==> src/rtl/ttt_move_sequencer.sv <==
`default_nettype none
// ============================================================================
// Module   : ttt_move_sequencer
// Brief    : Debounces the next/confirm push-buttons, walks a cursor over
//            cells 1..9 and issues one-cycle move strobes (playX/playO) to
//            the tic-tac-toe game. After each strobe it waits for the game to
//            mark the cell. The block stops for good once the game reports an
//            end (until rst).
// Options  : TTT_AUTOSKIP_EN - cursor skips occupied cells on next, and
//            advances to the next empty cell after an acknowledged move.
// Revision : 1.0 - initial release
// ============================================================================
module ttt_move_sequencer #(
  parameter int DEB_CYCLES   = 4,
  parameter int ACK_TIMEOUT  = 16,
  parameter int FIRST_PLAYER = 0
) (
  input  logic        clk,
  input  logic        rst,
  input  logic        btn_next,
  input  logic        btn_confirm,
  input  logic [17:0] board,
  input  logic [1:0]  who,
  output logic        playX,
  output logic        playO,
  output logic [3:0]  playerX_position,
  output logic [3:0]  playerO_position,
  output logic [3:0]  cursor,
  output logic        turn,
  output logic        err_occupied,
  output logic        err_timeout,
  output logic        game_over
);

  localparam int DEB_W = $clog2(DEB_CYCLES + 1);
  localparam int TMR_W = $clog2(ACK_TIMEOUT + 1);

  localparam logic [DEB_W-1:0] c_deb_last   = DEB_W'(DEB_CYCLES - 1);
  localparam logic [TMR_W-1:0] c_tmr_last   = TMR_W'(ACK_TIMEOUT - 1);
  localparam logic             c_first_turn = (FIRST_PLAYER != 0);

  localparam logic [2:0] c_st_idle  = 3'd0;
  localparam logic [2:0] c_st_setup = 3'd1;
  localparam logic [2:0] c_st_pulse = 3'd2;
  localparam logic [2:0] c_st_wait  = 3'd3;
  localparam logic [2:0] c_st_over  = 3'd4;

  // Two-bit content of cell idx (1..9); out-of-range cells read as empty.
  function automatic logic [1:0] cell_at(input logic [17:0] b, input logic [3:0] idx);
    logic [1:0] r;
    r = 2'b00;
    for (int i = 1; i <= 9; i++) begin
      if (idx == 4'(i)) r = b[2*i-2 +: 2];
    end
    return r;
  endfunction

`ifdef TTT_AUTOSKIP_EN
  // First empty cell after cur, wrapping 9 -> 1; cur itself if none is free.
  function automatic logic [3:0] next_empty(input logic [17:0] b, input logic [3:0] cur);
    logic [3:0] r;
    logic [3:0] c;
    logic       found;
    r     = cur;
    c     = cur;
    found = 1'b0;
    for (int k = 0; k < 8; k++) begin
      c = (c >= 4'd9) ? 4'd1 : c + 4'd1;
      if (!found && (cell_at(b, c) == 2'b00)) begin
        r     = c;
        found = 1'b1;
      end
    end
    return r;
  endfunction
`endif

  // --------------------------------------------------------------------------
  // Button debouncers: bit 0 = next, bit 1 = confirm
  // --------------------------------------------------------------------------
  logic [1:0] btn_raw;
  logic [1:0] btn_rise;

  assign btn_raw = {btn_confirm, btn_next};

  for (genvar gi = 0; gi < 2; gi++) begin : g_deb
    logic [DEB_W-1:0] cnt_q, cnt_d;
    logic             level_q, level_d;
    logic             rise_q, rise_d;

    // Count consecutive raw samples disagreeing with the level; flip on the last one
    always_comb begin
      cnt_d   = '0;
      level_d = level_q;
      if (btn_raw[gi] != level_q) begin
        if (cnt_q == c_deb_last) level_d = btn_raw[gi];
        else                     cnt_d   = cnt_q + 1'b1;
      end
      rise_d = level_d & ~level_q;
    end

    // Debounce state registers
    always_ff @(posedge clk or posedge rst) begin
      if (rst) begin
        cnt_q   <= '0;
        level_q <= 1'b0;
        rise_q  <= 1'b0;
      end else begin
        cnt_q   <= cnt_d;
        level_q <= level_d;
        rise_q  <= rise_d;
      end
    end

    assign btn_rise[gi] = rise_q;
  end

  // --------------------------------------------------------------------------
  // Move FSM and datapath
  // --------------------------------------------------------------------------
  logic [2:0]       state_q, state_d;
  logic [3:0]       cursor_q, cursor_d;
  logic             turn_q, turn_d;
  logic [3:0]       xpos_q, xpos_d;
  logic [3:0]       opos_q, opos_d;
  logic             err_occ_q, err_occ_d;
  logic             err_to_q, err_to_d;
  logic [TMR_W-1:0] timer_q, timer_d;

  logic       w_next_rise;
  logic       w_conf_rise;
  logic       w_game_end;
  logic       w_cur_empty;
  logic [3:0] w_move_cell;
  logic       w_acked;
  logic [3:0] w_cursor_next;

  assign w_next_rise = btn_rise[0];
  assign w_conf_rise = btn_rise[1];
  assign w_game_end  = (who != 2'b00);
  assign w_cur_empty = (cell_at(board, cursor_q) == 2'b00);
  // Only the active side's position is non-zero while a move is in flight.
  assign w_move_cell = xpos_q | opos_q;
  assign w_acked     = (cell_at(board, w_move_cell) != 2'b00);

`ifdef TTT_AUTOSKIP_EN
  assign w_cursor_next = next_empty(board, cursor_q);
`else
  assign w_cursor_next = (cursor_q == 4'd9) ? 4'd1 : cursor_q + 4'd1;
`endif

  // State register
  always_ff @(posedge clk or posedge rst) begin
    if (rst) state_q <= c_st_idle;
    else     state_q <= state_d;
  end

  // Next-state logic; a reported game end overrides everything
  always_comb begin
    state_d = state_q;
    case (state_q)
      c_st_idle:  if (w_conf_rise && w_cur_empty) state_d = c_st_setup;
      c_st_setup: state_d = c_st_pulse;
      c_st_pulse: state_d = c_st_wait;
      c_st_wait:  if (w_acked || (timer_q == c_tmr_last)) state_d = c_st_idle;
      c_st_over:  state_d = c_st_over;
      default:    state_d = c_st_idle;
    endcase
    if (w_game_end) state_d = c_st_over;
  end

  // Datapath next values: cursor, turn, latched positions, error pulses, ack timer
  always_comb begin
    cursor_d  = cursor_q;
    turn_d    = turn_q;
    xpos_d    = xpos_q;
    opos_d    = opos_q;
    err_occ_d = 1'b0;
    err_to_d  = 1'b0;
    timer_d   = '0;
    if (w_game_end || (state_q == c_st_over)) begin
      xpos_d = 4'd0;
      opos_d = 4'd0;
    end else begin
      case (state_q)
        c_st_idle: begin
          // Position is latched on entry so it is already valid during SETUP.
          if (w_conf_rise) begin
            if (w_cur_empty) begin
              if (turn_q) opos_d = cursor_q;
              else        xpos_d = cursor_q;
            end else begin
              err_occ_d = 1'b1;
            end
          end else if (w_next_rise) begin
            cursor_d = w_cursor_next;
          end
        end
        c_st_wait: begin
          timer_d = timer_q + 1'b1;
          if (w_acked) begin
            turn_d = ~turn_q;
            xpos_d = 4'd0;
            opos_d = 4'd0;
`ifdef TTT_AUTOSKIP_EN
            cursor_d = next_empty(board, cursor_q);
`endif
          end else if (timer_q == c_tmr_last) begin
            err_to_d = 1'b1;
            xpos_d   = 4'd0;
            opos_d   = 4'd0;
          end
        end
        default: ;
      endcase
    end
  end

  // Datapath registers
  always_ff @(posedge clk or posedge rst) begin
    if (rst) begin
      cursor_q  <= 4'd1;
      turn_q    <= c_first_turn;
      xpos_q    <= 4'd0;
      opos_q    <= 4'd0;
      err_occ_q <= 1'b0;
      err_to_q  <= 1'b0;
      timer_q   <= '0;
    end else begin
      cursor_q  <= cursor_d;
      turn_q    <= turn_d;
      xpos_q    <= xpos_d;
      opos_q    <= opos_d;
      err_occ_q <= err_occ_d;
      err_to_q  <= err_to_d;
      timer_q   <= timer_d;
    end
  end

  // Output decode: strobes exist only in PULSE, so X and O can never coincide
  always_comb begin
    playX     = (state_q == c_st_pulse) & ~turn_q;
    playO     = (state_q == c_st_pulse) &  turn_q;
    game_over = (state_q == c_st_over);
  end

  assign playerX_position = xpos_q;
  assign playerO_position = opos_q;
  assign cursor           = cursor_q;
  assign turn             = turn_q;
  assign err_occupied     = err_occ_q;
  assign err_timeout      = err_to_q;

endmodule
`default_nettype wire

==> config.mk <==
export PLATFORM = ihp-sg13g2
export DESIGN_NAME = ttt_move_sequencer
export DESIGN_NICKNAME = d
export VERILOG_FILES = /design/src/rtl/ttt_move_sequencer.sv
export SDC_FILE = /design/constraint.sdc
export NUM_CORES = 1
export LEC_CHECK = 0
export BUFFER_PORTS_ARGS = -buffer_cell sg13g2_buf_2
export CORE_MARGIN = 25
export CORE_UTILIZATION = 58
export DETAILED_ROUTE_END_ITERATION = 16
export GPL_TIMING_DRIVEN = 0
export PLACE_DENSITY = 0.93
export SLEW_MARGIN = 10
export SYNTH_ARGS = -nofsm -noshare
export SYNTH_HDL_FRONTEND = slang
export SYNTH_SLANG_ARGS = --single-unit
==> constraint.sdc <==
create_clock -name clk -period 3.7 [get_ports clk]
set_input_delay 0.37 -clock clk [delete_from_list [all_inputs] [get_ports clk]]
set_output_delay 0.37 -clock clk [all_outputs]
set_load 0.005 [all_outputs]
==> metrics.yaml, run 1 <==
status: "completed"
crit_slowest_cell: "dfrbpq_1"
place_hpwl_um: 5070
rows: 19
slowest_delay_ps: 200
worstMarginPinSlew_ps: 272
gr-usage-all-layers_pct: 5.96
cp.arrival_ps: 1730
die_h_um: 124
synth_warnings: 1
clk_pin_slew_ps: 40
hold_violations: 0
crit_type: "flop to flop"
cp.depth: 10
cts_root_buf: "buf_4"
syn_inst: 197
final_common_cell: "buf_2"
fin_worst_skew_ps: 5.64
finalCriticalPeriod_ps: 1620
synth_nets: 221
grt_max_degree: 9
hold_depth: 1
final_area_um2: 3820
dieArea_um2: 15500
rsz0062_at_grt: "no"
fillers: 254
crit_path_end_kind: "flop"
final_cell_mix: "buf_2, nor2_1, dfrbpq_1"
avgSynthCellArea_um2: 16.3
post-cts-setup-buffers: 0
drtPass1Iterations: 4
synth_seq_area_share_pct: 50.4
cp_top_family: "buffers and inverters"
regArea_um2: 1620
path_cells: "buf_2, buf_1, nor2b_1, a221oi_1, a21oi_1, nor4_1, buf_2, buf_1, nor4_1, a21o_1"
ios: 42
multi_input_area_um2: 1480
reg2reg_depth: 10
drc: 0
slew_headroom_pct: 89.2
n_antenna_cell: 0
nWellTaps: 0
cts_hold_buf: 0
synth.distinct_cells: 25
fin_nets: 283
metal3_length_um: 2350
yosys.area.top_type: "dfrbpq_1"
grt_first_pass_wirelength_um: 10200
wl_metal4_um: 129
antenna_left: 0
switching_share_pct: 16.6
period_share_pct: 43.9
required_ps: 3810
die_w_um: 124
power_frac_seq_pct: 69.2
hold_class: "flop to flop"
io_buffers: 41
cts_tree: "built"
drt-initial-drc-count: 142
core_region_area_um2: 5270
power_per_cell_area_nw_per_um2: 202
wl_um: 6400
cp_max_fo: 8
p_int_uw: 643
drv_cap: 0
clockBufferDepth: 2
placed_cell_area_um2: 3650
fmax_mhz: 616
ir_worst_vdd_mv: 1.59
drv_fanout: 0
hold_slack_ps: 282
p_comb_share_pct: 7.1
antenna_found_initial: 0
area_growth_pct: 19.1
critPathLaunchType: "flop"
clock-sinks: 33
grt_overflow: 0
power_leakage_uw: 0.110
clk_latency_ps: 220
drive_gt1_share_pct: 19.7
post_cts_resize_count: 0
gp_congestion: 0.497
synth_area_um2: 3210
synth_top_area_share_pct: 50.4
p_clk_share_pct: 23.7
setup_violations: 0
grt_pass1_vias: 1594
synth_area_leaders: "dfrbpq_1, nor2_1, nor4_1"
path_buf_inv: 4
h-tree-depth: 3
drv_slew: 0
viasPerCell: 5.91
numCtsBuffers: 9
yosys_register_bits: 33
p_sw_uw: 128
vias: 1560
drt-metal2-wl_um: 3920
start_util_pct: 60.8
setup_tns_ps: 0
wl_per_cell_um: 24.2
-- cell families after synthesis --
logic type	count (synthesis)	synth area share [%]
xor gates and xnor gates	11	4.98
buffers and inverters	17	3.28
and+or+nand+nor	102	27.9
DFF	33	50.4
AOI/OAI and AO/OA	29	9.96
muxes	5	3.45
-- final timing paths --
kind / end / start / slack, ps
max: playerO_position[2]$_DFFE_PP0P_ / cursor[1]$_DFFE_PP0P_ / 2080
min: g_deb[1].cnt_q[0]$_DFF_PP0_ / g_deb[1].cnt_q[0]$_DFF_PP0_ / 280
max reg2reg: playerO_position[2]$_DFFE_PP0P_ / cursor[1]$_DFFE_PP0P_ / 2080
min reg2reg: g_deb[1].cnt_q[0]$_DFF_PP0_ / g_deb[1].cnt_q[0]$_DFF_PP0_ / 280
max in group asynchronous: timer_q[4]$_DFF_PP0_ / rst / 2640
min in group asynchronous: playerX_position[1]$_DFFE_PP0P_ / rst / 500
-- stage by stage --
step | total power [µW] | setup slack (ps) | utilization [%] | std cells
global placement | 589 | 2050 | 67.8 | 238
CTS | 776 | 2090 | 72.4 | 264
finish | 771 | 2080 | 72.4 | 264
global route | 800 | 1900 | 72.4 | 264
detailed placement | 594 | 2020 | 69.2 | 248
floorplan | 573 | 2370 | - | 197
-- sequential cells by signal, summed over array words and instances (netlist names) --
name	flops
g_deb.rise_q	2
g_deb.cnt_q	6
playerX_position	4
state_q	3
err_occupied	1
g_deb.level_q	2
playerO_position	4
turn	1
err_timeout	1
timer_q	5
cursor	4
-- power by group through the flow --
stage               combinational [µW]  clock (µW)  sequential, µW
floorplan                         37.7           0             535
global placement                  50.7           0             538
detailed placement                55.5           0             539
CTS                               54.9         187             534
global route                      61.8         203             535
finish                            54.8         183             534
-- routing by layer --
metal   up-vias  global-route usage, %  part of all wire [%]
Metal4        0                      0                   2.0
Metal5        -                      0                     0
Metal2      689                   17.5                    61
Metal3       28                   7.59                    37
Metal1      843                      -                     -
-- synthesized netlist by cell type --
library cell	number
or4_1	2
a21oi_1	6
or2_1	9
buf_2	2
nand4_1	2
buf_1	3
a22oi_1	1
dfrbpq_1	33
mux2_1	4
nor2_1	35
inv_1	12
nor3_1	5
nand3b_1	3
nor2b_1	8
xor2_1	4
a21o_1	9
nor4_1	15
and2_1	3
nand2_1	14
and4_1	1
o21ai_1	9
mux4_1	1
a221oi_1	4
nand3_1	5
xnor2_1	7
-- layout make-up --
class | instances | area share (%)
multi-input cells | 147 | 38.9
inverters | 12 | 1.71
repair buffers | 51 | 11.6
clock inverters | 7 | 0.998
plain buffers | 5 | 1.05
flip-flops and latches | 33 | 42.3
clock buffers | 9 | 3.42
-- worst reg2reg max path, stage by stage (launching register included) --
cell and delay [ps]:
dfrbpq_1 200, buf_2 90, buf_1 150, nor2b_1 80, a221oi_1 170, a21oi_1 100, nor4_1 200, buf_2 150
buf_1 150, nor4_1 100, a21o_1 110
(Power assumes the default switching activity.)
==> run 2, diff against run 1 <==
--- a/config.mk
+++ b/config.mk
@@ -5,12 +5,13 @@
 export SDC_FILE = /design/constraint.sdc
 export NUM_CORES = 1
 export LEC_CHECK = 0
+export ABC_AREA = 1
 export BUFFER_PORTS_ARGS = -buffer_cell sg13g2_buf_2
 export CORE_MARGIN = 25
-export CORE_UTILIZATION = 58
+export CORE_UTILIZATION = 50
 export DETAILED_ROUTE_END_ITERATION = 16
 export GPL_TIMING_DRIVEN = 0
-export PLACE_DENSITY = 0.93
+export PLACE_DENSITY = 0.85
 export SLEW_MARGIN = 10
 export SYNTH_ARGS = -nofsm -noshare
 export SYNTH_HDL_FRONTEND = slang
==> constraint.sdc (replaced) <==
create_clock -name clk -period 1.33 [get_ports clk]
set_input_delay 0.133 -clock clk [delete_from_list [all_inputs] [get_ports clk]]
set_output_delay 0.133 -clock clk [all_outputs]
set_load 0.005 [all_outputs]
==> metrics.yaml, run 2 <==
worstHoldStart: "btn_confirm"
period_share_pct: 104  # +60 points
synth_warnings: 1  # unchanged
placed_cell_area_um2: 3700  # +1.4%
numCtsBuffers: 9  # unchanged
use_metal2_pct: 14.9  # -2.5 points
hold_violations: 0  # unchanged
dieArea_um2: 17200  # +11%
place_worst_setup_slack_ps: -41.6  # -2060 ps
start_util_pct: 51.4  # -9.3 points
instances_no_fill: 308  # +17%
drt-metal2-wl_um: 3910  # -0.31%
path_cells: "nor2_2, buf_8, nor2_2, nand2_1, nand2_1, nand2_1, nand2_2, nor2_2, nand4_1, nand3_1, buf_8, nor2_2, a21oi_2"
metal3_length_um: 2410  # +2.3%
nWellTaps: 0  # unchanged
crit_path_end_kind: "flop"
h-tree-depth: 3  # unchanged
synth_area_leaders: "dfrbpq_1, nand2_1, nor2_1"
fillers: 346  # +36%
path_buf_inv: 2  # -2
clk_pin_slew_ps: 40  # about the same
cp.arrival_ps: 1480  # -250 ps
slowest_delay_ps: 230  # +30 ps
syn_inst: 233  # +18%
antenna_left: 0  # unchanged
cp_top_family: "simple AND/OR/NAND/NOR gates"
startpoint: "playerX_position[1]$_DFFE_PP0P_"
fin_worst_skew_ps: 3.53  # -2.11 ps
busiest_layer: "Metal2"
metal3_usage_pct: 6.75  # -0.84 points
power_per_cell_area_nw_per_um2: 519  # +160%
status: "complete, but fails checks"
grt_first_pass_wirelength_um: 10000  # -1.9%
timing.final.ws_setup_ps: -49.4  # -2130 ps
synth_top_area_share_pct: 49.1  # -1.3 points
gr-usage-all-layers_pct: 5.18  # -0.79 points
synth.most_common_cell: "nand2_1"
cp_max_fo: 8  # unchanged
finalCriticalPeriod_ps: 1380  # -243 ps
grt_overflow: 0  # unchanged
synth_ff_type: "dfrbpq_1"
rsz0062_at_grt: "yes"
clk_latency_ps: 220  # about the same
synth_seq_area_share_pct: 49.1  # -1.3 points
ir_worst_vdd_mv: 5.12  # +220%
drt-initial-drc-count: 78  # -45%
final_cell_mix: "inv_1, buf_2, nor2_1"
drv_fanout: 0  # unchanged
grt_pass1_vias: 1613  # +1.2%
wl_um: 6570  # +2.7%
wl_per_cell_um: 21.3  # -12%
drc: 0  # unchanged
yosys.area.top_type: "dfrbpq_1"
required_ps: 1430  # -2380 ps
place_hpwl_um: 5110  # +0.89%
synth_nets: 257  # +16%
hold_class: "input port to flop"
antenna_found_initial: 0  # unchanged
drv_slew: 0  # unchanged
crit_type: "flop to flop"
final_area_um2: 4060  # +6.4%
reg_top3: "g_deb.cnt_q x6, timer_q x5"
drive_gt1_share_pct: 31.2  # +11 points
core_region_area_um2: 6400  # +21%
viasPerCell: 5.52  # -6.6%
avgSynthCellArea_um2: 14.1  # -13%
largest_reg_flops: 6  # unchanged
clock-sinks: 33  # unchanged
wl_metal4_um: 259  # +100%
synthTopCellsByCount: "nand2_1, inv_1, nor2_1"
cts_tree: "built"
io_buffers: 41  # unchanged
yosys_register_bits: 33  # unchanged
vias: 1700  # +9.0%
fin_nets: 327  # +16%
die_w_um: 131  # +5.5%
rows: 21  # +2
grt_max_degree: 9  # unchanged
worstMarginPinSlew_ps: 241  # -30.2 ps
synth.distinct_cells: 26  # +4.0%
failed_checks: "setup timing"
setup_violations: 8  # +8
largest-register: "g_deb.cnt_q"
synth_area_um2: 3290  # +2.7%
gp_congestion: 0.496  # -0.12%
slew_headroom_pct: 90.4  # +1.2 points
n_antenna_cell: 0  # unchanged
critPathLaunchType: "flop"
r2r-start: "playerX_position[1]$_DFFE_PP0P_"
ios: 42  # unchanged
clockBufferDepth: 2  # unchanged
power_leakage_uw: 0.167  # +51%
fmax_mhz: 725  # +18%
die_h_um: 131  # +5.5%
cts_root_buf: "buf_4"
dp_cells: 279  # +13%
drv_cap: 0  # unchanged
drtPass1Iterations: 4  # unchanged
crit_slowest_cell: "nand4_1"
cpMostUsedCell: "nor2_2"
grt_use_metal4_pct: 0  # unchanged
area_growth_pct: 23.4
==> run 2: cell types whose count changed after synthesis, moves of 5 or more <==
cell     before  now
nand2_1      14   38
inv_1        12   34
nand3_1       5   20
a21o_1        9    0
nor2_2        0    9
a21oi_1       6   14
nor4_1       15    7
or2_1         9    1
nor2b_1       8    1
xnor2_1       7    2
==> run 2: cell type report <==
| class | count | area [µm²] | area share, % |
|---|---|---|---|
| flip-flops and latches | 33 | 1620 | 40.0 |
| multi-input cells | 161 | 1500 | 37.0 |
| repair buffers | 59 | 526 | 12.9 |
| inverters | 38 | 218 | 5.36 |
| clock buffers | 9 | 131 | 3.21 |
| clock inverters | 7 | 38.1 | 0.937 |
| plain buffers | 1 | 23.6 | 0.580 |
==> run 2: worst paths after layout <==
kind	endpoint	slack (ps)	cells past startpoint
min in group asynchronous	state_q[2]$_DFFE_PP0P_	260	3
min reg2reg	timer_q[0]$_DFF_PP0_	270	1
max in group asynchronous	playerO_position[2]$_DFFE_PP0P_	530	5
max	playerO_position[0]$_DFFE_PP0P_	-50	13
min	g_deb[1].rise_q$_DFF_PP0_	90	3
max reg2reg	playerO_position[0]$_DFFE_PP0P_	-50	13
==> run 2: per-layer routing <==
layer,share of wire [%],vias to the layer above
Metal1,-,921
Metal2,59,741
Metal3,37,38
Metal4,3.9,0
Metal5,0,-
==> run 2: stage by stage <==
stage | setup TNS, ps | hold WS (ps) | total power, µW | util, %
floorplan | 0 | 235 | 1560 | -
global placement | -48.1 | 255 | 1600 | 57.3
detailed placement | -160 | 261 | 1620 | 57.8
CTS | 0 | 81.5 | 2120 | 60.6
global route | -940 | 88.3 | 2180 | 63.5
finish | -301 | 87.2 | 2110 | 63.5
==> run 2: cells by family after synthesis <==
logic type | synth area share [%]
AND/OR/NAND/NOR | 33.4
buffers and inverters | 7.33
flip-flops | 49.1
AO/OA/AOI/OAI | 8.43
XOR/XNOR | 1.76
==> run 2: what timing repair did <==
| item | in CTS | in global routing |
|---|---|---|
| setup endpoints to repair | 8 | 11 |
| hold buffers | 0 | 0 |
| setup buffers | 1 | 12 |
| pin swaps | 0 | 11 |
| gates resized for setup | 0 | 20 |
==> run 2: where the power goes <==
group / internal, µW / switching [µW] / total [µW]
logic: 62.8 / 76.0 / 139
clock network: 263 / 242 / 506
registers: 1430 / 35.9 / 1460
total: 1750 / 354 / 2110
==> run 2: worst min-delay path, cell delays in order <==
cell    delay (ps)
buf_2           70
inv_1           40
nor4_1          40
==> run 3, diff against run 2 <==
--- a/config.mk
+++ b/config.mk
@@ -7,7 +7,7 @@
 export LEC_CHECK = 0
 export ABC_AREA = 1
 export BUFFER_PORTS_ARGS = -buffer_cell sg13g2_buf_2
-export CORE_MARGIN = 25
+export CORE_MARGIN = 35
 export CORE_UTILIZATION = 50
 export DETAILED_ROUTE_END_ITERATION = 16
 export GPL_TIMING_DRIVEN = 0
==> metrics.yaml, run 3 (synthesis gave the netlist of run 2 again) <==
final_cell_mix: "buf_2, inv_1, nor2_1"
worstMarginPinSlew_ps: 233  # -8.33 ps
status: "complete, but fails checks"
timing.final.ws_setup_ps: -44.4  # +5.01 ps
h-tree-depth: 3  # unchanged
drt-metal2-wl_um: 4250  # +8.9%
ir_worst_vdd_mv: 3.93  # -23%
crit_path_end_kind: "flop"
n_antenna_cell: 0  # unchanged
reg_top3: "g_deb.cnt_q x6, timer_q x5"
hold_class: "input port to flop"
fin_nets: 326  # -0.31%
place_worst_setup_slack_ps: -25.4  # +16.2 ps
largest_reg_flops: 6  # unchanged
hold_slack_ps: 92.6  # +5.41 ps
p_clk_share_pct: 24.1  # about the same
p_comb_share_pct: 6.6  # about the same
required_ps: 1420  # about the same
final_area_um2: 4010  # -1.4%
placed_cell_area_um2: 3700  # unchanged
drive_gt1_share_pct: 30.0  # -1.2 points
hold_violations: 0  # unchanged
gr-usage-all-layers_pct: 4.24  # -0.94 points
vias: 1735  # +2.1%
core_region_area_um2: 6100  # -4.8%
wl_metal4_um: 304  # +17%
clk_latency_ps: 220  # about the same
cpMostUsedCell: "nand2_2"
gp_congestion: 0.489  # -1.4%
grt_first_pass_wirelength_um: 10400  # +3.2%
place_hpwl_um: 5640  # +10%
metal3_length_um: 2650  # +10%
drtPass1Iterations: 4  # unchanged
antenna_found_initial: 0  # unchanged
numCtsBuffers: 9  # unchanged
power_leakage_uw: 0.150  # -9.8%
cts_hold_buf: 0  # unchanged
finish.utilization_pct: 65.7  # +2.3 points
antenna_left: 0  # unchanged
rows: 20  # -4.8%
slowest_delay_ps: 200  # -30 ps
clock-sinks: 33  # unchanged
nWellTaps: 0  # unchanged
cp_max_fo: 8  # unchanged
grt_pass1_vias: 1593  # -1.2%
path_cells: "nor2_2, nor2_2, nand2_2, nand2_2, nand2_2, nand2_2, nor2_2, nand4_1, nand3_1, buf_8, nand2_2, o21ai_1"
viasPerCell: 5.65  # +2.4%
die_w_um: 151  # +15%
drt-initial-drc-count: 98  # +26%
clockBufferDepth: 2  # unchanged
period_share_pct: 103  # -0.38 points
crit_type: "flop to flop"
cts_tree: "built"
grt_overflow: 0  # unchanged
dieArea_um2: 22800  # +33%
p_int_uw: 1750  # about the same
drv_cap: 0  # unchanged
cp_top_family: "simple AND/OR/NAND/NOR gates"
ios: 42  # unchanged
crit_slowest_cell: "dfrbpq_2"
drc: 0  # unchanged
drv_fanout: 0  # unchanged
largest-register: "g_deb.cnt_q"
failed_checks: "setup timing"
wl_um: 7210  # +9.6%
power_frac_seq_pct: 69.2  # -0.2 points
fmax_mhz: 728  # +0.36%
die_h_um: 151  # +15%
grt_max_degree: 9  # unchanged
power_per_cell_area_nw_per_um2: 526  # +1.5%
clk_pin_slew_ps: 40  # about the same
start_util_pct: 54.0  # +2.6 points
area_growth_pct: 21.7
wl_per_cell_um: 23.5  # +10%
p_sw_uw: 355  # +0.33%
drv_slew: 0  # unchanged
final_common_cell: "buf_2"
critPathLaunchType: "flop"
rsz0062_at_grt: "yes"
finalCriticalPeriod_ps: 1370  # -5.01 ps
path_buf_inv: 1  # -1
fin_worst_skew_ps: 3.90  # +0.370 ps
cp.arrival_ps: 1470  # about the same
io_buffers: 41  # unchanged
switching_share_pct: 16.8  # +0.046 points
setup_violations: 4  # -4
cts_root_buf: "buf_4"
slew_headroom_pct: 90.7  # +0.33 points
==> run 3: cell types whose count changed in the layout (fill, tap and decap cells not counted), moves of 2 or more <==
cell	before	now
a21oi_2	7	4
inv_2	3	5
a21oi_1	11	14
inv_1	41	39
==> run 3: area by class of cell <==
class	count	area [µm²]
Clock buffer	9	131
Sequential cell	33	1630
Fill cell	325	2090
Inverter	38	221
Timing Repair Buffer	58	497
Clock inverter	7	38.1
Multi-Input combinational cell	161	1470
Buffer	1	23.6
==> run 3: power by group through the flow <==
| stage | combinational [µW] | clock [µW] | sequential [µW] |
|---|---|---|---|
| after floorplan | 90.5 | 0 | 1470 |
| after global placement | 128 | 0 | 1470 |
| after detailed placement | 139 | 0 | 1480 |
| after CTS | 139 | 523 | 1460 |
| after global routing | 157 | 563 | 1470 |
| final | 140 | 509 | 1460 |
==> run 3: final timing paths <==
kind / start / end / slack [ps] / depth (start not counted)
setup / recovery: playerO_position[1]$_DFFE_PP0P_ / playerO_position[1]$_DFFE_PP0P_ / -40 / 12
hold / removal: btn_next / g_deb[0].rise_q$_DFF_PP0_ / 90 / 3
setup reg to reg: playerO_position[1]$_DFFE_PP0P_ / playerO_position[1]$_DFFE_PP0P_ / -40 / 12
hold reg to reg: g_deb[0].cnt_q[0]$_DFF_PP0_ / g_deb[0].cnt_q[0]$_DFF_PP0_ / 270 / 1
max in group asynchronous: rst / err_occupied$_DFF_PP0_ / 800 / 4
min in group asynchronous: rst / timer_q[4]$_DFF_PP0_ / 230 / 3
==> run 3: worst register-to-register path, stage by stage (launching register included) <==
cell,delay (ps)
dfrbpq_2,200
nor2_2,140
nor2_2,90
nand2_2,40
nand2_2,60
nand2_2,30
nand2_2,50
nor2_2,100
nand4_1,190
nand3_1,130
buf_8,120
nand2_2,40
o21ai_1,40
==> run 3: routing by layer <==
layer	vias up	track usage, %	part of all wire, %
Metal1	919	-	-
Metal2	770	11.5	59
Metal3	46	6.05	37
Metal4	0	0	4.2
Metal5	-	0	0
==> run 3: what timing repair did <==
| action | 4_1_cts | 5_1_grt |
|---|---|---|
| setup buffers | 1 | 11 |
| gates resized for setup | 0 | 17 |
| pin swaps | 0 | 7 |
| cloned | 0 | 0 |
| endpoints found under the hold margin | 0 | 0 |
| setup endpoints to repair | 4 | 11 |
==> run 3: stage by stage <==
step                power, µW  setup TNS, ps  std cells
finish                   2110           -145        307
global placement         1600          -10.1        274
global route             2190          -1040        307
detailed placement       1620           -104        279
floorplan                1560              0        233
CTS                      2120              0        296
